--- config.mk ---
export PLATFORM = ihp-sg13g2
export DESIGN_NAME = sram_req_ctrl
export DESIGN_NICKNAME = d
export VERILOG_FILES = /design/src/rtl/sram_req_ctrl.sv
export SDC_FILE = /design/constraint.sdc
export NUM_CORES = 1
export LEC_CHECK = 0
export BUFFER_PORTS_ARGS = -buffer_cell sg13g2_buf_2
export CORE_AREA = 18 18 91 94
export DETAILED_ROUTE_END_ITERATION = 16
export DIE_AREA = 0 0 109 112
export PLACE_DENSITY = 0.81
export SYNTH_ARGS = -nofsm -noshare
export SYNTH_HDL_FRONTEND = slang
export SYNTH_SLANG_ARGS = --single-unit
--- constraint.sdc ---
create_clock -name clk -period 1 [get_ports clk]
set_clock_uncertainty 0.15 [all_clocks]
set_input_delay 0.2 -clock clk [delete_from_list [all_inputs] [get_ports clk]]
set_output_delay 0.2 -clock clk [all_outputs]
set_load 0.02 [all_outputs]
--- src/rtl/sram_req_ctrl.sv ---
// sram_req_ctrl: one-command-at-a-time valid/ready front-end for the 8x8 single-port SRAM.
// Optional write read-back verify is compiled in with `define SRAM_CTRL_WRVERIFY_EN.
module sram_req_ctrl #(
    parameter int AW = 3,
    parameter int DW = 8
) (
    input  logic          clk,
    input  logic          rst,
    input  logic          req_valid,
    output logic          req_ready,
    input  logic          req_we,
    input  logic [AW-1:0] req_addr,
    input  logic [DW-1:0] req_wdata,
    output logic          rsp_valid,
    input  logic          rsp_ready,
    output logic          rsp_wr,
    output logic [DW-1:0] rsp_rdata,
    output logic          rsp_err,
    output logic [7:0]    err_cnt,
    output logic          sram_cs,
    output logic          sram_re,
    output logic          sram_we,
    output logic [AW-1:0] sram_addr,
    output logic [DW-1:0] sram_din,
    input  logic [DW-1:0] sram_dout
);

    localparam logic [2:0] S_IDLE  = 3'd0;
    localparam logic [2:0] S_WR    = 3'd1;
    localparam logic [2:0] S_RD    = 3'd2;
    localparam logic [2:0] S_CAPT  = 3'd3;
    localparam logic [2:0] S_RESP  = 3'd6;
`ifdef SRAM_CTRL_WRVERIFY_EN
    localparam logic [2:0] S_VRD   = 3'd4;
    localparam logic [2:0] S_VCAPT = 3'd5;
`endif

    logic [2:0] state;
    logic       rd_strobe;
    logic       rsp_take;

    // sram_addr / sram_din double as the registered command address and write data.
`ifdef SRAM_CTRL_WRVERIFY_EN
    assign rd_strobe = (state == S_RD) || (state == S_VRD);
`else
    assign rd_strobe = (state == S_RD);
`endif

    assign req_ready = (state == S_IDLE) && !rst;
    assign rsp_valid = (state == S_RESP) && !rst;
    assign rsp_take  = rsp_valid && rsp_ready;

    // cs stays high through reset so the SRAM clears its array.
    assign sram_cs = rst || (state == S_WR) || rd_strobe;
    assign sram_we = !rst && (state == S_WR);
    assign sram_re = !rst && rd_strobe;

    always_ff @(posedge clk) begin
        if (rst) begin
            state     <= S_IDLE;
            sram_addr <= '0;
            sram_din  <= '0;
            rsp_wr    <= 1'b0;
            rsp_rdata <= '0;
        end else begin
            case (state)
                S_IDLE: begin
                    if (req_valid) begin
                        sram_addr <= req_addr;
                        sram_din  <= req_wdata;
                        rsp_wr    <= req_we;
                        rsp_rdata <= '0;
                        state     <= req_we ? S_WR : S_RD;
                    end
                end
`ifdef SRAM_CTRL_WRVERIFY_EN
                S_WR:    state <= S_VRD;
                S_VRD:   state <= S_VCAPT;
                S_VCAPT: state <= S_RESP;
`else
                S_WR:    state <= S_RESP;
`endif
                S_RD:    state <= S_CAPT;
                S_CAPT: begin
                    rsp_rdata <= sram_dout;
                    state     <= S_RESP;
                end
                S_RESP: begin
                    if (rsp_ready) state <= S_IDLE;
                end
                default: state <= S_IDLE;
            endcase
        end
    end

`ifdef SRAM_CTRL_WRVERIFY_EN
    logic       err_q;
    logic [7:0] err_cnt_q;

    assign rsp_err = err_q;
    assign err_cnt = err_cnt_q;

    always_ff @(posedge clk) begin
        if (rst) begin
            err_q     <= 1'b0;
            err_cnt_q <= 8'd0;
        end else begin
            if (req_valid && req_ready)
                err_q <= 1'b0;
            else if (state == S_VCAPT)
                err_q <= (sram_dout != sram_din);
            if (rsp_take && err_q && (err_cnt_q != 8'hFF))
                err_cnt_q <= err_cnt_q + 8'd1;
        end
    end
`else
    assign rsp_err = 1'b0;
    assign err_cnt = 8'd0;
`endif

endmodule

# == After elaboration in Yosys (flattened, before gate mapping) ==
# Cells that the tools add are included.
# word_totals
elab_cells,30
input_bits,24
ff_bits,23
output_inout_bits,34
# classes
reduce_logical,13
muxes,6
n_eq_ne,6
# ops
cell,count
$pmux W8 S2,1
$pmux W3 S4,1
$mux W8,1
$eq A3 B2 Y1 const B,2
$mux W3,2
$reduce_and A2 Y1,3
$logic_and A1 B1 Y1,4
$ne A2 B2 Y1 const B,2
$eq A3 B1 Y1 const B,1
$eq A3 B3 Y1 const B,1
$logic_not A3 Y1,1
$logic_or A1 B1 Y1,2
$mux W2,1
$reduce_bool A2 Y1,1
$reduce_or A2 Y1,1
$logic_not A1 Y1,1

# == Logic depth before layout (Yosys ltp) ==
# Gate-level depths: netlist (run 1).
# depth
word_depth,3
depth_mapped,5
ltp_nobuf,3

# == Least setup slack after synthesis (run 1) ==
# No wires, ideal clock.
# synth_timing
path_type,in2out
startpoint,in rst
endpoint,out sram_we
arrival_ps,756
t_required_ps,650
n_path_buf,2
setup_slack_ps,-106
cell_stages,3
path_cell_list,buf_1 buf_2 nor4_1
# synth_via
elab_chain_len,2
# synth_lines
element,line_no,text
start: declaration,8,"input logic rst,"
$logic_not A1 Y1,55,assign sram_we = !rst && (state == S_WR);
$logic_and A1 B1 Y1,55,
end: declaration,22,"output logic sram_we,"
# Every way passes these cells.

# == Worst setup path after layout (run 1) ==
# layout_timing
startpoint,reg state[1]
endpoint,out rsp_valid
# layout_via
elab_chain_len,2
# layout_lines
element,line_no,text
start: declaration,38,logic [2:0] state;
start signal: assignment,73,state <= req_we ? S_WR : S_RD;
$eq A3 B3 Y1,50,assign rsp_valid = (state == S_RESP) && !rst;
$logic_and A1 B1 Y1,50,
end: declaration,14,"output logic rsp_valid,"
# Every way passes these cells.

==> flow_summary.toml, run 1 <==
[status]
violations = "setup timing"
outcome = "finished with violations"

[timing]
tns_ns = -3.28
period_share_pct = 116
fmax_ghz = 0.863
worst_slew_pin_slew_ns = 0.190
rsz0062_at_grt = "true"
fin_crit_ns = 1.16
drv_fanout = 0
setup_slack_ns = -0.159
hold_viol = 0
relSlewSlack_pct = 92.4
finalMaxSlewViolations = 0
setup_violations = 28

[clocking]
cts_buffers = 5
hold_buffers = 0
cts.clk_slew.worst_paths_ns = 0.04
cts_tree = "built"
clockBufferDepth = 2
cts_root_buffer = "buf_4"
h-tree-depth = 2
cts.sinks = 23
clk_latency_ns = 0.19

[min_path]
hold_depth = 3
hold_class = "in -> reg"
hold_start = "req_valid"
hold_end = "state[1]"

[detailed_routing]
firstDrtPassIters = 4
first_iter_violations = 66
drc = 0
vias = 1103
routed_wl_mm = 5.60
wl_per_cell_um = 25.7
vias_per_cell = 5.06
ant_nets = 0

[synth]
synth.area.top_cells = "dfrbpq_1 (50%), mux2_1 (10%), nor2b_1 (9.7%), a21o_1 (6.2%), and4_1 (5.8%)"
syn_area_um2 = 2250
synth_top_area_cell = "dfrbpq_1"
avgSynthCellArea_um2 = 18.6
ys_seq_elements = 23
yosysWarnings = 1
synth_cell_types = 25
syn_inst = 121
yosys.area.top_type_share_pct = 50.1
ys_seq_area_share_pct = 50.1

[floorplan]
die-height_um = 112
nWellTaps = 0
die_area_um2 = 12200
die_x_um = 109
rows = 19
ios = 58
design.core.area_um2 = 5210
initial_core_util_pct = 43.2

[setup_path]
timing.rr.end = "sram_din[7]"
cp_data_arrival_time_ns = 0.81
ff2ff_setup_slack_ns = -0.14
worst_setup_path_end_kind = "output pin"
reg2reg_from = "state[1]"
rr_worst_depth = 5
crit_fanout = 8
worstSetupStartpointType = "flop"
required_ns = 0.65
crit_type = "reg -> out"

[final_layout]
drive_above_1_share_pct = 37.6
synthToLayoutAreaGrowth_pct = 47.7
finish.utilization_pct = 63.8
layout.nets = 243
final_common_cell = "buf_2"
fillers = 254
layout_common_cells = "buf_2 (48), nor2b_1 (24), tiehi (23)"
antenna_cells = 0

[flow_run]
cap_violations = 0

[global_route]
grt_pass1_vias = 1203
grt_usage_pct = 6.42
globalRouteOverflowTotal = 0
antenna_found_initial = 0
grt_max_degree = 9
grt_pass1_wl_mm = 8.33

[place]
port_buffers = 48
place_hpwl_mm = 4.16
routabilityCongestion = 0.512

[pwr]
vdd_drop_max_v = 0.00677
p_leak_nw = 145
power-per-cell-area_nw_per_um2 = 698
[logic make-up (layout without fill, tap and decap cells)]
logic type / Yosys count / in the layout / synth area share, %
AO/OA/AOI/OAI: 13 / 13 / 7.50
XOR/XNOR: 1 / 1 / 0.645
buffers and inverters: 22 / 89 / 8.87
flip-flops: 23 / 23 / 50.1
multiplexers: 13 / 13 / 10.5
other: 2 / 32 / 0.645
AND/OR/NAND/NOR: 47 / 47 / 21.8
[Yosys cell counts (all sizes together)]
library cell / instances
a21o: 11
a221oi: 2
and2: 3
and3: 1
and4: 9
buf: 19
dfrbpq: 23
inv: 3
mux2: 13
nand2: 1
nand3b: 1
nor2: 3
nor2b: 24
nor3: 2
nor4: 1
or2: 1
or3: 1
tiehi: 1
tielo: 1
xor2: 1
[final cells by class]
class	count	area, um^2	share of cell area [%]
Tie cell	32	232	6.99
Clock inverter	1	5.44	0.164
Inverter	3	23.6	0.710
Multi-Input combinational cell	74	938	28.2
Timing Repair Buffer	80	918	27.6
Clock buffer	5	72.6	2.18
Sequential cell	23	1130	34.1
[layer usage]
metal / track usage [%] / routed length (um)
Metal4: 0.970 / 292
Metal3: 8.03 / 1930
Metal2: 18.4 / 3380
Metal5: 0 / 0
[worst max path at each step]
stage / to / start / slack [ns]
after global placement: rsp_rdata[3] / rst / -0.02
final: rsp_valid / state[1] / -0.16
after floorplan: sram_din[1] / state[2] / -0.004
after detailed placement: rsp_rdata[4] / rst / -0.06
after global routing: rsp_valid / state[1] / -0.21
after CTS: rsp_valid / state[1] / -0.14
[power breakdown]
group	switching [mW]	total (mW)	internal (mW)
sequential	0.0251	1.36	1.33
combinational	0.251	0.573	0.321
clock	0.198	0.385	0.187
total	0.475	2.32	1.84
[repair_timing]
action	4_1_cts	5_1_grt
setup endpoints to repair	26	28
gates cloned	0	0
pin swaps	5	12
resized for setup	19	8
setup buffers	8	3
[sequential cells by signal (all words and copies together), names as in the netlist]
| signal | cells |
|---|---|
| state | 3 |
| rsp_rdata | 8 |
| sram_din | 8 |
| rsp_wr | 1 |
| sram_addr | 3 |
[worst max-delay path, stage by stage, from the launching register on]
cell and delay (ns):
dfrbpq_2 0.20, buf_8 0.09, buf_8 0.07, nand2_2 0.05, nor3_2 0.09, buf_2 0.12
[through the flow]
| step | power (mW) | hold slack [ns] | area, um^2 | cells | worst slack (ns) |
|---|---|---|---|---|---|
| 2_1_floorplan | 1.66 | 0.163 | 2490 | 151 | -0.00389 |
| 3_3_place_gp | 1.81 | 0.149 | 2990 | 201 | -0.0152 |
| 3_5_place_dp | 1.83 | 0.153 | 2990 | 201 | -0.0647 |
| 4_1_cts | 2.29 | 0.0578 | 3240 | 215 | -0.139 |
| 5_1_grt | 2.41 | 0.0650 | 3320 | 218 | -0.213 |
| 6_report | 2.32 | 0.0734 | 3320 | 218 | -0.159 |
Note: power is estimated with default switching activity, not from simulation.
==> run 2, diff against run 1 <==
--- a/config.mk
+++ b/config.mk
@@ -9,6 +9,7 @@
 export CORE_AREA = 18 18 91 94
 export DETAILED_ROUTE_END_ITERATION = 16
 export DIE_AREA = 0 0 109 112
+export MAX_ROUTING_LAYER = Metal4
 export PLACE_DENSITY = 0.81
 export SYNTH_ARGS = -nofsm -noshare
 export SYNTH_HDL_FRONTEND = slang
==> run 2 against run 1 <==
  * The run still ends with setup timing unresolved
  * Core utilization did not move
  * Combinational power about the same
  * Via count is 0.73% higher
  * Total power rose by 0.17%
  * First-iteration DRC count up 12%
  * Final area is the same
  * Count of clock-buffer cells in the layout is the same
  * Final cell count did not move
  * Sequential share of layout area unchanged
  * Sequential power about the same
  * Worst hold slack lost 0.0066 ns
  * Register-to-register slack barely moved
  * Critical endpoint unchanged
  * Largest cell class unchanged
  * Largest power group unchanged
==> flow_summary.toml, run 2 (synthesis results as in run 1) <==
[floorplan]
die_x_um = 109
initial_core_util_pct = 43.2
die-height_um = 112
rows = 19
die_area_um2 = 12200
design.core.area_um2 = 5210
ios = 58
nWellTaps = 0

[setup_path]
path_common_cell = "buf_8"
reg2reg_from = "state[1]"
worst_setup_path_end_kind = "output pin"
crit_chain = "buf_8, buf_8, nand2_2, nor3_2, buf_2"
crit_end = "rsp_valid"
ff2ff_setup_slack_ns = -0.14
worst_path_max_delay_cell = "dfrbpq_2"
crit_fanout = 8
required_ns = 0.65
rr_worst_depth = 5
critPathLaunch = "state[1]"
worstSetupStartpointType = "flop"
timing.rr.end = "sram_din[7]"
cp_data_arrival_time_ns = 0.81
max_stage_delay_ns = 0.20
crit_type = "reg -> out"

[timing]
setup_slack_ns = -0.162
period_share_pct = 116
finalMaxSlewViolations = 0
setup_violations = 28
relSlewSlack_pct = 92.4
fin_crit_ns = 1.16
hold_viol = 0
drv_fanout = 0
rsz0062_at_grt = "true"
hold_slack_ns = 0.0668
fmax_ghz = 0.860
worst_slew_pin_slew_ns = 0.190

[final_layout]
antenna_cells = 0
synthToLayoutAreaGrowth_pct = 47.7
largest_registers = "rsp_rdata: 8 flops, sram_din: 8 flops"
fillers = 254
drive_above_1_share_pct = 37.6
layout_common_cells = "buf_2 (48), nor2b_1 (24), tiehi (23)"
final_common_cell = "buf_2"
finish.utilization_pct = 63.8
layout.nets = 243

[detailed_routing]
routed_wl_mm = 5.56
ant_nets = 0
wl_per_cell_um = 25.5
firstDrtPassIters = 4
vias = 1111
first_iter_violations = 74
drc = 0
vias_per_cell = 5.10

[status]
outcome = "finished with violations"
violations = "setup timing"

[place]
port_buffers = 48
routabilityCongestion = 0.636
pre_cts_ws_ns = -0.0647
place_hpwl_mm = 4.16

[clocking]
clockBufferDepth = 2
cts.clk_slew.worst_paths_ns = 0.05
cts.sinks = 23
clk_latency_ns = 0.19
cts_buffers = 5
h-tree-depth = 2
hold_buffers = 0
cts_root_buffer = "buf_4"
cts_tree = "built"

[global_route]
grt_usage_pct = 9.03
grt_pass1_vias = 1217
globalRouteOverflowTotal = 0
antenna_found_initial = 0
grt_pass1_wl_mm = 8.32
grt_max_degree = 9

[pwr]
p_int_mw = 1.84
p_switching_mw = 0.479
p_leak_nw = 145
power_frac_clock_pct = 16.8
pwr-share-comb_pct = 24.7
swShare_pct = 20.6
vdd_drop_max_v = 0.00683
finalPower_mw = 2.32
p_seq_share_pct = 58.5
power-per-cell-area_nw_per_um2 = 699

[flow_run]
cap_violations = 0

[min_path]
hold_class = "in -> reg"
## run 2: power groups by stage
stage / logic (mW) / clock network [mW] / registers (mW)
after global placement: 0.439 / 0 / 1.37
after floorplan: 0.269 / 0 / 1.40
final: 0.574 / 0.389 / 1.36
after CTS: 0.529 / 0.401 / 1.36
after global routing: 0.612 / 0.440 / 1.36
after detailed placement: 0.455 / 0 / 1.37
## run 2: critical path: cells and delay by family, from the launching register on
kind / cells / cell delay [ns]
DFF: 1 / 0.20
and+or+nand+nor: 2 / 0.14
buffers and inverters: 3 / 0.28
## run 2: metrics by stage
stage | instances | cell area, um^2 | TNS, ns
5_1_grt | 218 | 3320 | -4.66
3_5_place_dp | 201 | 2990 | -0.732
6_report | 218 | 3320 | -3.24
3_3_place_gp | 201 | 2990 | -0.139
4_1_cts | 215 | 3240 | -2.03
2_1_floorplan | 151 | 2490 | -0.0386
## run 2: worst min-delay path by stage
| stage | startpoint | end | cells after the start | slack [ns] |
|---|---|---|---|---|
| floorplan | req_valid | state[1] | 2 | 0.16 |
| global placement | rsp_rdata[6] | rsp_rdata[6] | 1 | 0.15 |
| finish | req_valid | state[1] | 3 | 0.07 |
| detailed placement | rsp_rdata[5] | rsp_rdata[5] | 1 | 0.15 |
| CTS | req_valid | state[1] | 3 | 0.06 |
| global route | req_valid | state[1] | 3 | 0.07 |
## run 2: layout make-up
class                      count  area (um^2)  area share, %
clock inverter                 1         5.44          0.164
clock buffer                   5         72.6           2.18
inverter                       3         23.6          0.710
timing repair buffer          80          918           27.6
sequential                    23         1130           34.1
multi-input combinational     74          938           28.2
tie                           32          232           6.99
## run 2: per-layer routing
metal	routed length, um	part of all wire (%)	global-route usage (%)
Metal3	1900	34	8.03
Metal4	295	5.3	1.13
Metal5	0	0	-
Metal2	3360	60	18.3
## run 2: timing repair
item,CTS,global route
endpoints found under the hold margin,0,0
endpoints found under the setup margin,26,28
gates resized for setup,19,8
setup buffers,8,3
cloned,0,0
pin swaps,5,12
==> run 3, diff against run 2 <==
==> constraint.sdc (replaced) <==
create_clock -name clk -period 1 [get_ports clk]
set_clock_uncertainty 0.15 [all_clocks]
set_input_delay 0 -clock clk [delete_from_list [all_inputs] [get_ports clk]]
set_output_delay 0 -clock clk [all_outputs]
set_load 0.02 [all_outputs]
==> run 3 against run 2 <==
  * The flow still finishes with violations (setup timing)
  * Routed wire length grew 2.6%
  * First-iteration DRC count grew 58%
  * Register-to-register slack gained 0.09 ns
  * Critical endpoint is now state[1]
  * Non-clock buffer count grew 21
  * Sequential share of layout area shrank 2.7 points
  * Sequential power is essentially flat
  * Final cell count grew 9.6%
  * Via count grew 6.5%
  * Worst hold slack lost 0.026 ns
==> flow_summary.toml, run 3 (synthesis results as in run 1) <==
[status]
outcome = "finished with violations"
violations = "setup timing"

[final_layout]
synthToLayoutAreaGrowth_pct = 60.3
antenna_cells = 0
finish.utilization_pct = 69.3
drive_above_1_share_pct = 32.2
largest_registers = "rsp_rdata: 8 flops, sram_din: 8 flops"
layout.nets = 264
layout_common_cells = "buf_2 (49), nor2b_1 (24), tiehi (23)"
final_common_cell = "buf_2"
fillers = 246

[timing]
worst_slew_pin_slew_ns = 0.158
tns_ns = -0.409
fin_crit_ns = 1.05
setup_violations = 18
period_share_pct = 105
finalMaxSlewViolations = 0
relSlewSlack_pct = 93.7
fmax_ghz = 0.950
hold_viol = 0
drv_fanout = 0
rsz0062_at_grt = "true"
setup_slack_ns = -0.0521

[clocking]
cts.clk_slew.worst_paths_ns = 0.04
cts_root_buffer = "buf_4"
cts.sinks = 23
cts_tree = "built"
clockBufferDepth = 2
h-tree-depth = 2
clk_latency_ns = 0.19
cts_buffers = 5

[global_route]
grt_max_degree = 9
grt_pass1_wl_mm = 8.34
grt_usage_pct = 9.04
antenna_found_initial = 0
grt_pass1_vias = 1202
globalRouteOverflowTotal = 0

[floorplan]
die-height_um = 112
rows = 19
die_area_um2 = 12200
nWellTaps = 0
ios = 58
initial_core_util_pct = 43.2
die_x_um = 109
design.core.area_um2 = 5210

[setup_path]
worst_setup_path_end_kind = "flop"
required_ns = 0.89
reg2reg_from = "state[1]"
crit_fanout = 5
crit_type = "reg -> reg"
worstSetupStartpointType = "flop"
critPathLaunch = "state[1]"
cp_data_arrival_time_ns = 0.94

[detailed_routing]
routed_wl_mm = 5.70
wl_per_cell_um = 23.8
ant_nets = 0
metal4_length_um = 160
vias = 1183
wirelength_metal2_mm = 3.45
drc = 0
wl_metal3_mm = 2.09
vias_per_cell = 4.95
first_iter_violations = 117
firstDrtPassIters = 4

[pwr]
p_leak_nw = 131
power-per-cell-area_nw_per_um2 = 652
vdd_drop_max_v = 0.00539

[flow_run]
cap_violations = 0

[place]
place_hpwl_mm = 3.86
port_buffers = 48
routabilityCongestion = 0.674

[min_path]
hold_start = "rsp_ready"
hold_class = "in -> reg"
==> run 3: changes by cell type in the layout (fill, tap and decap cells not counted), sizes merged <==
| cell | previous run | this run |
|---|---|---|
| buf | 85 | 84 |
| dlygate4sd3 | 0 | 22 |
==> run 3: critical path, cell delays in order, from the launching register on <==
cell and delay [ns]:
dfrbpq_2 0.22, buf_1 0.09, or3_1 0.15, a21o_1 0.13
a221oi_1 0.17
==> run 3: final cells by class <==
| class | count | area (um^2) | share of cell area [%] |
|---|---|---|---|
| clock buffer | 5 | 72.6 | 2.01 |
| clock inverter | 1 | 5.44 | 0.151 |
| inverter | 3 | 18.1 | 0.503 |
| multi-input combinational | 74 | 942 | 26.1 |
| sequential | 23 | 1130 | 31.4 |
| tie | 32 | 232 | 6.44 |
| timing repair buffer | 101 | 1200 | 33.4 |
==> run 3: what timing repair did <==
action,in CTS,in global routing
pin swaps,9,13
endpoints found under the setup margin,20,28
hold endpoints to repair,23,0
setup buffers,10,4
gates resized for setup,15,10
hold buffers,22,0
==> run 3: final timing paths <==
path | to | slack, ns | cells after the start
min | state[2] | 0.04 | 5
min reg2reg | rsp_rdata[1] | 0.16 | 1
max reg2reg | state[1] | -0.05 | 4
max | state[1] | -0.05 | 4
==> run 3: where the power goes <==
group,switching (mW),internal [mW],total [mW]
combinational,0.257,0.346,0.604
sequential,0.0291,1.33,1.36
clock,0.199,0.187,0.386
total,0.485,1.87,2.35
==> run 3: metrics by stage <==
step | setup WS [ns] | std cells | power, mW | area (um^2) | hold WS, ns
6_report | -0.0521 | 239 | 2.35 | 3610 | 0.0409
5_1_grt | -0.0874 | 239 | 2.44 | 3610 | 0.0548
4_1_cts | -0.00996 | 235 | 2.30 | 3500 | 0.0180
3_5_place_dp | -0.0152 | 197 | 1.79 | 2880 | 0.0851
3_3_place_gp | 0.0149 | 197 | 1.78 | 2880 | 0.0657
2_1_floorplan | -0.00137 | 151 | 1.66 | 2470 | -0.0381
==> run 3: per-layer routing <==
| layer | global-route usage (%) | share of wire [%] | vias up |
|---|---|---|---|
| Metal3 | 7.74 | 37 | 31 |
| Metal1 | - | - | 624 |
| Metal5 | - | 0 | - |
| Metal4 | 0 | 2.8 | 0 |
| Metal2 | 19.9 | 61 | 528 |
